===== config.mk =====
export PLATFORM = asap7
export DESIGN_NAME = p_serial
export DESIGN_NICKNAME = d
export VERILOG_FILES = /design/src/rtl/p_serial.sv
export SDC_FILE = /design/constraint.sdc
export NUM_CORES = 1
export LEC_CHECK = 0
export BUFFER_PORTS_ARGS = -buffer_cell BUFx2_ASAP7_75t_R
export CORE_MARGIN = 3
export CORE_UTILIZATION = 25
export CORNER = BC
export DETAILED_ROUTE_END_ITERATION = 16
export HOLD_SLACK_MARGIN = 5.0
export PLACE_DENSITY_LB_ADDON = 0.3
export SETUP_SLACK_MARGIN = 30.0
export SYNTH_ARGS = -nofsm -noshare
export SYNTH_HDL_FRONTEND = slang
export SYNTH_SLANG_ARGS = --single-unit

===== constraint.sdc =====
# times in ps, capacitances in fF
create_clock -name clk -period 310 [get_ports clk]
set_input_delay 46.5 -clock clk [delete_from_list [all_inputs] [get_ports clk]]
set_output_delay 46.5 -clock clk [all_outputs]
set_load 2 [all_outputs]

===== src/rtl/p_serial.sv =====
// p_serial: memory-mapped 8N1 UART target on the parallel bus switch.
// Single-beat register access, one-cycle ready pulse, level irq.
module p_serial #(
  parameter int XLEN         = 32,
  parameter int CLK_FREQ_MHZ = 27,
  parameter int BAUD         = 115200
) (
  input  logic              clk,
  input  logic              reset,
  input  logic              bus_valid,
  input  logic              bus_rw,
  input  logic [XLEN-1:0]   bus_addr,
  input  logic [XLEN-1:0]   bus_wdata,
  input  logic [XLEN/8-1:0] bus_wstrb,
  input  logic [2:0]        bus_size,
  output logic              bus_ready,
  output logic [XLEN-1:0]   bus_rdata,
  output logic              bus_denied,
  output logic              bus_corrupt,
  input  logic              rx,
  output logic              tx,
  output logic              irq
);
  localparam int          RST_DIV_I = CLK_FREQ_MHZ * 1_000_000 / BAUD;
  localparam logic [15:0] RST_DIV   = 16'(RST_DIV_I);

  typedef enum logic [1:0] {RX_IDLE, RX_START, RX_DATA, RX_STOP} rx_st_t;

  logic [15:0] div;
  logic [1:0]  ctrl;
  logic        tx_full, tx_busy;
  logic [7:0]  tx_hold;
  logic [8:0]  tx_sh;
  logic [3:0]  tx_nb;
  logic [15:0] tx_cnt;
  logic        rx_s1, rx_s2, rx_prev;
  rx_st_t      rx_st, rx_st_n;
  logic [15:0] rx_cnt, rx_cnt_n;
  logic [2:0]  rx_bit, rx_bit_n;
  logic [7:0]  rx_sh, rx_sh_n, rx_data;
  logic        rx_stop_ev;
  logic        rx_valid, overrun, frame_err;

  logic tx_empty, tx_idle;
  assign tx_empty = ~tx_full;
  assign tx_idle  = ~tx_full & ~tx_busy;

  // Request decode: accept only outside the ready cycle so a held valid runs once.
  logic       accept, deny, do_acc;
  logic [1:0] sel;
  logic       wr_data, rd_data, wr_stat, wr_ctrl, wr_div;
  assign sel     = bus_addr[3:2];
  assign accept  = bus_valid & ~bus_ready;
  assign deny    = (bus_size > 3'd2) || (bus_addr[1:0] != 2'd0) ||
                   (bus_rw && sel == 2'd0 && tx_full);
  assign do_acc  = accept & ~deny;
  assign wr_data = do_acc &  bus_rw & (sel == 2'd0) & bus_wstrb[0];
  assign rd_data = do_acc & ~bus_rw & (sel == 2'd0);
  assign wr_stat = do_acc &  bus_rw & (sel == 2'd1) & bus_wstrb[0];
  assign wr_ctrl = do_acc &  bus_rw & (sel == 2'd2) & bus_wstrb[0];
  assign wr_div  = do_acc &  bus_rw & (sel == 2'd3) & (|bus_wstrb[1:0]);

  logic unused_bits;
  assign unused_bits = ^{bus_addr[XLEN-1:4], bus_wdata[XLEN-1:16], bus_wstrb};

  logic [15:0] div_new;
  assign div_new = {bus_wstrb[1] ? bus_wdata[15:8] : div[15:8],
                    bus_wstrb[0] ? bus_wdata[7:0]  : div[7:0]};

  // Read mux.
  logic [XLEN-1:0] rd_val;
  always_comb begin
    rd_val = '0;
    case (sel)
      2'd0: rd_val[7:0]  = rx_data;
      2'd1: rd_val[4:0]  = {frame_err, overrun, rx_valid, tx_idle, tx_empty};
      2'd2: rd_val[1:0]  = ctrl;
      2'd3: rd_val[15:0] = div;
      default: rd_val = '0;
    endcase
  end

  // Bus response: one-cycle ready pulse; rdata zero outside a successful read.
  always_ff @(posedge clk) begin
    if (reset) begin
      bus_ready  <= 1'b0;
      bus_denied <= 1'b0;
      bus_rdata  <= '0;
    end else begin
      bus_ready  <= accept;
      bus_denied <= accept & deny;
      bus_rdata  <= (do_acc & ~bus_rw) ? rd_val : '0;
    end
  end
  assign bus_corrupt = 1'b0;

  // Control and divisor registers; divisor clamps to a minimum of 4.
  always_ff @(posedge clk) begin
    if (reset) begin
      ctrl <= 2'b00;
      div  <= RST_DIV;
    end else begin
      if (wr_ctrl) ctrl <= bus_wdata[1:0];
      if (wr_div)  div  <= (div_new < 16'd4) ? 16'd4 : div_new;
    end
  end

  // TX: holding register feeds the shifter; each bit lasts div clocks.
  always_ff @(posedge clk) begin
    if (reset) begin
      tx      <= 1'b1;
      tx_full <= 1'b0;
      tx_busy <= 1'b0;
      tx_hold <= '0;
      tx_sh   <= '0;
      tx_nb   <= '0;
      tx_cnt  <= '0;
    end else begin
      if (wr_data) begin
        tx_hold <= bus_wdata[7:0];
        tx_full <= 1'b1;
      end
      if (tx_busy) begin
        if (tx_cnt != 16'd0) tx_cnt <= tx_cnt - 16'd1;
        else begin
          tx_cnt <= div - 16'd1;
          if (tx_nb == 4'd0) tx_busy <= 1'b0;
          else begin
            tx    <= tx_sh[0];
            tx_sh <= {1'b1, tx_sh[8:1]};
            tx_nb <= tx_nb - 4'd1;
          end
        end
      end else if (tx_full) begin
        tx      <= 1'b0;
        tx_sh   <= {1'b1, tx_hold};
        tx_nb   <= 4'd9;
        tx_cnt  <= div - 16'd1;
        tx_busy <= 1'b1;
        tx_full <= 1'b0;
      end
    end
  end

  // RX synchroniser and previous-sample for falling-edge detection.
  always_ff @(posedge clk) begin
    if (reset) begin
      rx_s1   <= 1'b1;
      rx_s2   <= 1'b1;
      rx_prev <= 1'b1;
    end else begin
      rx_s1   <= rx;
      rx_s2   <= rx_s1;
      rx_prev <= rx_s2;
    end
  end

  // RX FSM state register.
  always_ff @(posedge clk) begin
    if (reset) begin
      rx_st  <= RX_IDLE;
      rx_cnt <= '0;
      rx_bit <= '0;
      rx_sh  <= '0;
    end else begin
      rx_st  <= rx_st_n;
      rx_cnt <= rx_cnt_n;
      rx_bit <= rx_bit_n;
      rx_sh  <= rx_sh_n;
    end
  end

  // RX FSM next state: half-bit start check, 8 data samples, stop sample.
  always_comb begin
    rx_st_n    = rx_st;
    rx_cnt_n   = rx_cnt;
    rx_bit_n   = rx_bit;
    rx_sh_n    = rx_sh;
    rx_stop_ev = 1'b0;
    case (rx_st)
      RX_IDLE: if (rx_prev & ~rx_s2) begin
        rx_st_n  = RX_START;
        rx_cnt_n = {1'b0, div[15:1]} - 16'd1;
      end
      RX_START:
        if (rx_cnt != 16'd0) rx_cnt_n = rx_cnt - 16'd1;
        else if (rx_s2) rx_st_n = RX_IDLE;
        else begin
          rx_st_n  = RX_DATA;
          rx_cnt_n = div - 16'd1;
          rx_bit_n = 3'd0;
        end
      RX_DATA:
        if (rx_cnt != 16'd0) rx_cnt_n = rx_cnt - 16'd1;
        else begin
          rx_sh_n  = {rx_s2, rx_sh[7:1]};
          rx_cnt_n = div - 16'd1;
          rx_bit_n = rx_bit + 3'd1;
          if (rx_bit == 3'd7) rx_st_n = RX_STOP;
        end
      RX_STOP:
        if (rx_cnt != 16'd0) rx_cnt_n = rx_cnt - 16'd1;
        else begin
          rx_st_n    = RX_IDLE;
          rx_stop_ev = 1'b1;
        end
      default: rx_st_n = RX_IDLE;
    endcase
  end

  // RX status: a byte landing alongside a DATA read replaces it without overrun.
  always_ff @(posedge clk) begin
    if (reset) begin
      rx_data   <= '0;
      rx_valid  <= 1'b0;
      overrun   <= 1'b0;
      frame_err <= 1'b0;
    end else begin
      if (rd_data) rx_valid <= 1'b0;
      if (wr_stat & bus_wdata[3]) overrun   <= 1'b0;
      if (wr_stat & bus_wdata[4]) frame_err <= 1'b0;
      if (rx_stop_ev) begin
        if (!rx_s2) frame_err <= 1'b1;
        else if (rx_valid & ~rd_data) overrun <= 1'b1;
        else begin
          rx_data  <= rx_sh;
          rx_valid <= 1'b1;
        end
      end
    end
  end

  // Level interrupt, registered.
  always_ff @(posedge clk) begin
    if (reset) irq <= 1'b0;
    else       irq <= (ctrl[0] & rx_valid) | (ctrl[1] & tx_empty);
  end
endmodule


==> flow_metrics.tcl, run 1 <==
set metrics [dict create \
    cts_tree "built" \
    endpoint "rx_data[0]" \
    io_buffers 49 \
    synth_seq_area_share_pct 34.7 \
    via_per_inst 7.15 \
    skew_ps 4.32 \
    power.density_mw_per_mm2 13600 \
    root_buffer "BUFx4" \
    start_util_pct 25.6 \
    top_level_ports 113 \
    path_cells "AND4x1 -> AND4x2 -> NAND2x1 -> OR5x1 -> NAND2x1 -> OA211x2" \
    path_delay_family "simple AND/OR/NAND/NOR gates" \
    r2r_end "rx_data[0]" \
    rsz0062_at_grt "no" \
    worstMarginPinSlew_ps 154 \
    area_growth_syn_to_layout_pct 10.4 \
    cts_buffers 17 \
    nFillCells 1825 \
    drc 0 \
    synth_ff_type "DFFHQNx1" \
    clockBufferDepth 2 \
    worstSkewPairLatency_ps 64 \
    p_comb_share_pct 12.0 \
    grt_pass1_vias 6450 \
    crit_type "reg -> reg" \
    wirelength_mm 2.37 \
    r2r_cells 6 \
    ant_nets 0 \
    gp_congestion 0.551 \
    p_seq_share_pct 40.1 \
    core.rowCount 73 \
    vdd_drop_max_v 0.00522 \
    drive_above_1_share_pct 34.5 \
    cpPeakStageDelay_ps 72 \
    drt_iter0_drc 163 \
    r2r_setup_slack_ps 55 \
    track_usage_pct 4.17 \
    async_reset_ff_share_pct 0 \
    setup.worst_path.start_class "register" \
    fin_crit_sh_pct 82.4 \
    path_buf_inv 0 \
    overflow 0 \
    switching_share_pct 26.8 \
    fin_tns_setup_ps 0 \
    placeableCoreArea_um2 395 \
    hold_viol 0 \
    rr_startpoint "rx_cnt[9]" \
    route.m3.wl_mm 1.16 \
    critPathMostFrequentCell "NAND2x1" \
    crit_path_end_kind "register" \
    wl_m2_um 965 \
    ys_ff_latch 120 \
    setup_violations 0 \
    yosys_warnings 1 \
    drv_cap 0 \
    path_clk_slew_ps 12 \
    finalPower_mw 1.51 \
    cts_sinks 120 \
    drt_first_pass_iters 4 \
    die-area_um2 681 \
    crit_path_start "rx_cnt[9]" \
    outcome "completed" \
    layout.nets 914 \
    clkPwrFrac_pct 47.9 \
    required_ps 364 \
    synthesis.area_um2 101 \
    syn_area_per_cell_um2 0.125 \
    die_w_um 26.1 \
    leakage_nw 73.6 \
    critPathMaxFanout 16 \
    p_switching_mw 0.406 \
    vias 7127 \
    n_antenna_cell 0 \
    crit_path_top_delay_cell "OR5x1" \
    clock.fmax_mhz 3920 \
    path_depth 6 \
    report.final.slew_viol_count 0 \
    grt_max_degree 30 \
    htreeDepth 4 \
    min_from "bus_wdata[6]" \
    synth_cell_type_count 46 \
    period_needed_ps 255 \
    dpl.hpwl_mm 1.76 \
    die_y_um 26.1 \
    syn_inst 805 \
    crit_arrival_ps 309 \
    intPower_mw 1.11 \
    wl_m4_um 151 \
    relSlewSlack_pct 51.8 \
    routedWlPerCell_um 2.38 \
    worst_hold_path_type "in -> reg" \
    grt_pass1_wl_mm 3.59 \
]
timing repair:
item / CTS / global route
setup buffers: 0 / 0
gates resized for setup: 0 / 0
setup endpoints to repair: 0 / 0
hold buffers: 12 / 4
hold endpoints to repair: 14 / 4
per-layer routing:
layer	GRT usage, %	vias to the layer above
M7	0	-
M6	0	2
M5	1.49	4
M4	1.51	77
M3	8.18	269
M2	9.13	3935
M1	-	2840
worst reg2reg max path, stage delays in order, from the launching register on:
cell,delay [ps]
DFFHQNx1,51
AND4x1,34
AND4x2,33
NAND2x1,15
OR5x1,72
NAND2x1,20
OA211x2,21
placed cells by master, fill, tap and decap left out, drive strengths merged, types with 29 or more instances in the layout:
master,count
AND2,36
NOR2,30
AND3,37
OA211,62
BUF,102
INV,84
NAND2,97
AO32,29
DFFHQN,120
AO21,54
through the flow:
stage	worst slack [ps]	std cells	utilization, %	cell area [µm²]	hold WS (ps)
after CTS	51.9	993	28.2	111	5.27
after global routing	47.4	997	28.2	111	6.57
final	54.6	997	28.2	111	9.53
after detailed placement	45.5	949	26.3	104	32.0
after floorplan	80.2	821	-	102	30.4
after global placement	45.3	949	26.3	104	31.8
cell families (layout without fill, tap and decap cells):
logic type                 Yosys count  in the layout  synth area share [%]
AOI/OAI and AO/OA                  224            224                  25.3
and+or+nand+nor                    272            272                  25.3
DFF                                120            120                  34.7
xor gates and xnor gates            27             27                  4.29
adders and majority gates            1              1                 0.130
buffers and inverters              160            190                  10.3
other                                1             17                0.0433
layout make-up:
type | count | area [µm²] | share of cell area [%]
well taps | 146 | 4.26 | 3.82
tie cells | 17 | 0.744 | 0.667
multi-input cells | 524 | 55.5 | 49.8
repair buffers | 82 | 6.23 | 5.58
flip-flops and latches | 120 | 35.0 | 31.4
inverters | 76 | 3.32 | 2.98
clock inverters | 12 | 2.04 | 1.83
clock buffers | 20 | 4.36 | 3.91
cells in the mapped netlist (all sizes together) (8+ instances only):
master | number | area [µm²]
AO32 | 29 | 3.43
XNOR2 | 22 | 3.53
DFFHQN | 120 | 35.0
INV | 76 | 3.32
NOR2 | 30 | 2.62
AND3 | 37 | 3.25
OR3 | 13 | 1.14
OR2 | 18 | 1.57
OAI21 | 11 | 1.28
AND4 | 22 | 2.27
AO21 | 54 | 4.74
BUF | 84 | 7.04
AND2 | 36 | 3.21
OA211 | 62 | 7.23
AOI21 | 17 | 1.98
AO221 | 8 | 1.17
OAI22 | 12 | 1.75
NAND2 | 97 | 8.54
OA21 | 19 | 1.94
registers in the layout, summed over array words and instances, names as in the netlist, 2 cells and up:
| signal | count |
|---|---|
| rx_cnt | 16 |
| tx_sh | 9 |
| rx_bit | 3 |
| tx_hold | 8 |
| div | 16 |
| tx_cnt | 16 |
| bus_rdata | 16 |
| rx_sh | 8 |
| rx_data | 8 |
| ctrl | 2 |
| tx_nb | 4 |
| rx_st | 2 |
power by group through the flow:
stage / sequential, mW / clock [mW] / combinational, mW
final: 0.607 / 0.724 / 0.182
after global routing: 0.607 / 0.756 / 0.191
after CTS: 0.607 / 0.734 / 0.182
after detailed placement: 0.626 / 0 / 0.177
after global placement: 0.626 / 0 / 0.178
after floorplan: 0.623 / 0 / 0.165
worst min path at each step:
stage	end	slack, ps	cells after the start
after floorplan	rx_s2	30	1
after global placement	rx_s2	32	1
after detailed placement	rx_s2	32	1
after CTS	tx_hold[5]	5	2
after global routing	tx_hold[6]	7	2
final	tx_hold[6]	10	2
Power figures use the tool's default switching activity.
==> run 2: changes to the inputs <==
Settings changed: ABC_AREA set to 1.
Clock period 310 ps to 240 ps, I/O delays scaled along.
==> run 2 against run 1 <==
Utilization rose by 3.0 points; wire length up 13%; area after synthesis rose by 11%; critical endpoint is now tx_sh[8].
==> flow_metrics.tcl, run 2 <==
set metrics [dict create \
    crit_arrival_ps 277 \
    vdd_drop_max_v 0.00689 \
    htreeDepth 4 \
    period_needed_ps 221 \
    drt_first_pass_iters 3 \
    synth_ff_type "DFFHQNx1" \
    path_buf_inv 2 \
    synth_seq_area_share_pct 31.4 \
    report.final.slew_viol_count 0 \
    top_level_ports 113 \
    final_common_cell "DFFHQNx1" \
    wirelength_mm 2.67 \
    crit_path_end_kind "register" \
    worstMarginPinSlew_ps 73.6 \
    wl_m2_mm 1.15 \
    core.rowCount 77 \
    io_buffers 49 \
    gp_congestion 0.544 \
    start_util_pct 25.5 \
    synth_top_area_cell "DFFHQNx1" \
    layout.nets 1155 \
    clockBufferDepth 2 \
    overflow 0 \
    crit_type "reg -> reg" \
    placeableCoreArea_um2 438 \
    vias 7970 \
    worst_hold_path_type "in -> reg" \
    synthMostInstantiatedCell "DFFHQNx1" \
    whs_ps 7.47 \
    ys_ff_latch 120 \
    finalPower_mw 3.31 \
    critPathMaxFanout 7 \
    n_antenna_cell 0 \
    synth_cell_type_count 36 \
    power.density_mw_per_mm2 24200 \
    final_cell_area_um2 137 \
    dpl.hpwl_mm 1.99 \
    root_buffer "BUFx4" \
    die-area_um2 736 \
    via_per_inst 6.40 \
    syn_area_per_cell_um2 0.120 \
    yosys_warnings 1 \
    top_usage_layer "M2" \
    area_growth_syn_to_layout_pct 22.6 \
    relSlewSlack_pct 77.0 \
    yosys-top-cells-area "DFFHQNx1, AOI21x1, OAI21x1, NAND2x1, AO21x1" \
    synth_top_area_share_pct 31.4 \
    drv_cap 0 \
    fin_crit_sh_pct 92.1 \
    nFillCells 2067 \
    required_ps 297 \
    clock.fmax_mhz 4530 \
    synthTopCellsByCount "DFFHQNx1, INVx1, NAND2x1" \
    worstSkewPairLatency_ps 65 \
    grt_pass1_wl_mm 4.04 \
    cts_tree "built" \
    use_m2_pct 9.97 \
    ant_nets 0 \
    path_cells "NAND2x1 -> NOR2x2 -> NAND3x2 -> NOR3x2 -> NAND3x1 -> OAI21x1 -> NAND2x2 -> BUFx6f -> INVx8 -> OA21x2" \
    grt.m4_usage_pct 1.62 \
    cpPeakStageDelay_ps 44 \
    setup.worst_path.start_class "register" \
    die_y_um 27.1 \
    skew_ps 5.77 \
    outcome "completed" \
    cts_buffers 17 \
    grt_pass1_vias 7436 \
    grt_max_degree 32 \
    wl_m4_um 192 \
    drive_above_1_share_pct 33.8 \
    synthesis.area_um2 112 \
    routedWlPerCell_um 2.14 \
    place_area_um2 120 \
    rsz0062_at_grt "yes" \
    async_reset_ff_share_pct 0 \
    final_cell_mix "DFFHQNx1, INVx1, AOI21x1" \
    die_w_um 27.1 \
    drt_iter0_drc 104 \
    m3_usage_pct 8.52 \
    route.m3.wl_mm 1.27 \
    leakage_nw 96.3 \
    syn_inst 931 \
    cts_sinks 120 \
    path_clk_slew_ps 13 \
    drc 0 \
    crit_path_top_delay_cell "DFFHQNx1" \
    setup_violations 0 \
    track_usage_pct 4.35 \
    path_delay_family "simple AND/OR/NAND/NOR gates" \
    hold_viol 0 \
]
-- run 2: cell count changes after synthesis, moves of 15 or more --
cell | before | now
AND4x1 | 20 | 1
XOR2x2 | 5 | 26
OR2x2 | 18 | 3
OA211x2 | 62 | 9
XNOR2x2 | 22 | 4
AO32x1 | 26 | 1
NOR2x1 | 30 | 82
AOI21x1 | 17 | 91
INVx1 | 76 | 116
AO21x1 | 53 | 86
AND3x1 | 36 | 17
OAI21x1 | 11 | 89
-- run 2: worst min-delay path, delay by kind of cell --
family          cells  cell delay, ps
buf+inv             1              12
simple gates        1               9
compound gates      3              24
-- run 2: worst paths after layout --
check	slack, ps	start	endpoint	cells after the start
min reg2reg	31	rx_s1	rx_s2	1
max	19	tx_cnt[3]	tx_sh[8]	10
min	7	bus_wdata[9]	div[9]	5
max reg2reg	19	tx_cnt[3]	tx_sh[8]	10
-- run 2: stage by stage --
stage | std cells | setup slack, ps | utilization, % | setup TNS, ps
floorplan | 947 | -5.57 | - | -81.8
global placement | 1134 | 6.79 | 27.5 | 0
detailed placement | 1134 | 6.05 | 27.5 | 0
CTS | 1223 | 24.0 | 30.4 | 0
global route | 1246 | 14.9 | 31.3 | 0
finish | 1246 | 19.1 | 31.3 | 0
-- run 2: what timing repair did --
item	4_1_cts	5_1_grt
setup buffers	25	20
hold endpoints to repair	24	1
resized for setup	32	30
hold buffers	28	1
cloned	4	2
pin swaps	12	24
setup endpoints to repair	67	78
-- run 2: report_power, final --
part | switching (mW) | internal [mW]
Sequential | 0.0457 | 0.856
Clock | 0.380 | 0.734
Combinational | 0.723 | 0.568
-- run 2: layout make-up --
type                    count  area, µm²  share of cell area [%]
inverters                 119       5.42                    3.96
well taps                 154       4.49                    3.28
clock inverters             7      0.700                   0.511
flip-flops and latches    120       35.0                    25.6
repair buffers            180       16.3                    11.9
tie cells                  17      0.744                   0.543
multi-input cells         623       68.1                    49.8
repair inverters            1     0.0875                  0.0639
clock buffers              25       5.98                    4.37
-- run 2: layer usage --
layer  vias to the layer above  share of wire (%)
M1                        3275                  -
M2                        4362                 43
M3                         283                 48
M4                          50                7.2
M5                           0                2.3
M6                           0                  0
M7                           -                  0
-- run 2: cell families after synthesis --
group | Yosys count | share of synthesized area (%)
other | 1 | 0.0392
DFF | 120 | 31.4
xor gates and xnor gates | 30 | 4.31
and+or+nand+nor | 284 | 24.6
buffers and inverters | 187 | 9.54
AOI/OAI and AO/OA | 309 | 30.2
==> run 3: changes to the inputs <==
Settings changed: REMOVE_ABC_BUFFERS set to 1.
==> run 3 against run 2 <==
Sequential share of layout area rose by 0.72 points; cell count fell by 0.32%; utilization fell by 0.87 points; critical path type unchanged; largest power group unchanged.
==> flow_metrics.tcl, run 3 (synthesis gave the netlist of run 2 again) <==
set metrics [dict create \
    die-area_um2 736 \
    placeableCoreArea_um2 438 \
    finalPower_mw 3.06 \
    top_level_ports 113 \
    worstSkewPairLatency_ps 63 \
    vdd_drop_max_v 0.00885 \
    drv_cap 0 \
    ant_nets 0 \
    crit_path_top_delay_cell "DFFHQNx1" \
    track_usage_pct 4.11 \
    nFillCells 2040 \
    drive_above_1_share_pct 31.3 \
    power.density_mw_per_mm2 23000 \
    cts_tree "built" \
    period_needed_ps 212 \
    start_util_pct 25.5 \
    whs_ps 8.25 \
    io_buffers 49 \
    fin_crit_sh_pct 88.4 \
    critPathMaxFanout 7 \
    root_buffer "BUFx4" \
    overflow 0 \
    grt_pass1_vias 7255 \
    leakage_nw 91.6 \
    wirelength_mm 2.54 \
    worstMarginPinSlew_ps 143 \
    clock.fmax_mhz 4720 \
    path_clk_slew_ps 13 \
    cts_buffers 17 \
    path_buf_inv 3 \
    layout.nets 1151 \
    setup.worst_path.start_class "register" \
    path_delay_family "simple AND/OR/NAND/NOR gates" \
    route.m3.wl_mm 1.25 \
    routedWlPerCell_um 2.05 \
    crit_path_end_kind "register" \
    hold_viol 0 \
    grt_pass1_wl_mm 3.85 \
    grt_max_degree 51 \
    path_cells "NAND2x2 -> NOR2x2 -> NAND3x2 -> NOR3x2 -> NAND3x1 -> OAI21x1 -> BUFx6f -> NAND2x2 -> BUFx6f -> INVx5 -> NAND2x1 -> AOI21x1" \
    final_common_cell "DFFHQNx1" \
    drt_first_pass_iters 4 \
    report.final.slew_viol_count 0 \
    setup_violations 0 \
    dpl.hpwl_mm 1.92 \
    crit_type "reg -> reg" \
    n_antenna_cell 0 \
    wl_m4_um 159 \
    area_growth_syn_to_layout_pct 19.2 \
    wl_m2_mm 1.05 \
    vias 7868 \
    drc 0 \
    cts_sinks 120 \
    relSlewSlack_pct 55.3 \
    crit_arrival_ps 269 \
    outcome "completed" \
    required_ps 297 \
    core.rowCount 77 \
    gp_congestion 0.542 \
    drt_iter0_drc 65 \
    worst_hold_path_type "in -> reg" \
    rsz0062_at_grt "yes" \
    htreeDepth 4 \
    skew_ps 4.61 \
    via_per_inst 6.33 \
    clockBufferDepth 2 \
    cpPeakStageDelay_ps 45 \
    die_w_um 27.1 \
    die_y_um 27.1 \
    final_cell_mix "DFFHQNx1, INVx1, NAND2x1" \
]
==> run 3: changes by cell type in the layout (fill, tap and decap cells not counted), sizes merged <==
cell     change
BUF          -9
CKINVDC      +1
INV          +4
==> run 3: repair_timing <==
action,CTS,global route
setup buffers,28,10
hold buffers,29,0
gates cloned,2,4
pin swaps,15,15
hold endpoints to repair,26,0
resized for setup,19,16
endpoints found under the setup margin,68,66
==> run 3: final cells by class <==
class / count / area (µm²) / area share (%)
clock inverter: 12 / 1.30 / 0.975
clock buffer: 20 / 3.99 / 3.00
sequential: 120 / 35.0 / 26.3
multi-input combinational: 623 / 66.4 / 49.9
tie: 17 / 0.744 / 0.559
inverter: 119 / 5.34 / 4.01
timing repair inverter: 1 / 0.0875 / 0.0657
tap: 154 / 4.49 / 3.37
timing repair buffer: 176 / 15.7 / 11.8
==> run 3: through the flow <==
| step | instances | setup slack [ps] | instance area [µm²] | setup TNS [ps] | utilization, % |
|---|---|---|---|---|---|
| detailed placement | 1137 | 2.11 | 120 | 0 | 27.5 |
| floorplan | 879 | -70.5 | 107 | -1792 | - |
| global route | 1242 | 19.3 | 133 | 0 | 30.4 |
| CTS | 1228 | 26.0 | 131 | 0 | 30.0 |
| finish | 1242 | 27.9 | 133 | 0 | 30.4 |
| global placement | 1137 | 3.47 | 120 | 0 | 27.5 |
==> run 3: worst paths after layout <==
kind	startpoint	to	slack, ps	depth (start not counted)
worst max-delay path	tx_cnt[0]	tx_sh[6]	28	12
worst min-delay path	bus_wdata[14]	div[14]	8	5
worst max register to register	tx_cnt[0]	tx_sh[6]	28	12
worst min register to register	rx_s1	rx_s2	31	1
==> run 3: routing by layer <==
metal,vias up,part of all wire [%],global-route usage (%)
M1,3272,-,-
M4,63,6.3,1.44
M6,0,0,0
M2,4294,41,9.13
M7,-,0,0
M5,0,3.1,1.15
M3,239,49,8.17
==> run 3: worst reg2reg max path, delay by kind of cell (launching register included) <==
kind	cells	stage delay (ps)
AOI/OAI and AO/OA	2	23
buffers and inverters	3	41
and+or+nand+nor	7	97
DFF	1	45
==> run 3: power by group <==
| part | leakage [nW] | internal [mW] | total [mW] | switching [mW] |
|---|---|---|---|---|
| registers | 19.4 | 0.856 | 0.904 | 0.0478 |
| logic | 67.5 | 0.572 | 1.29 | 0.716 |
| clock network | 4.62 | 0.497 | 0.868 | 0.371 |
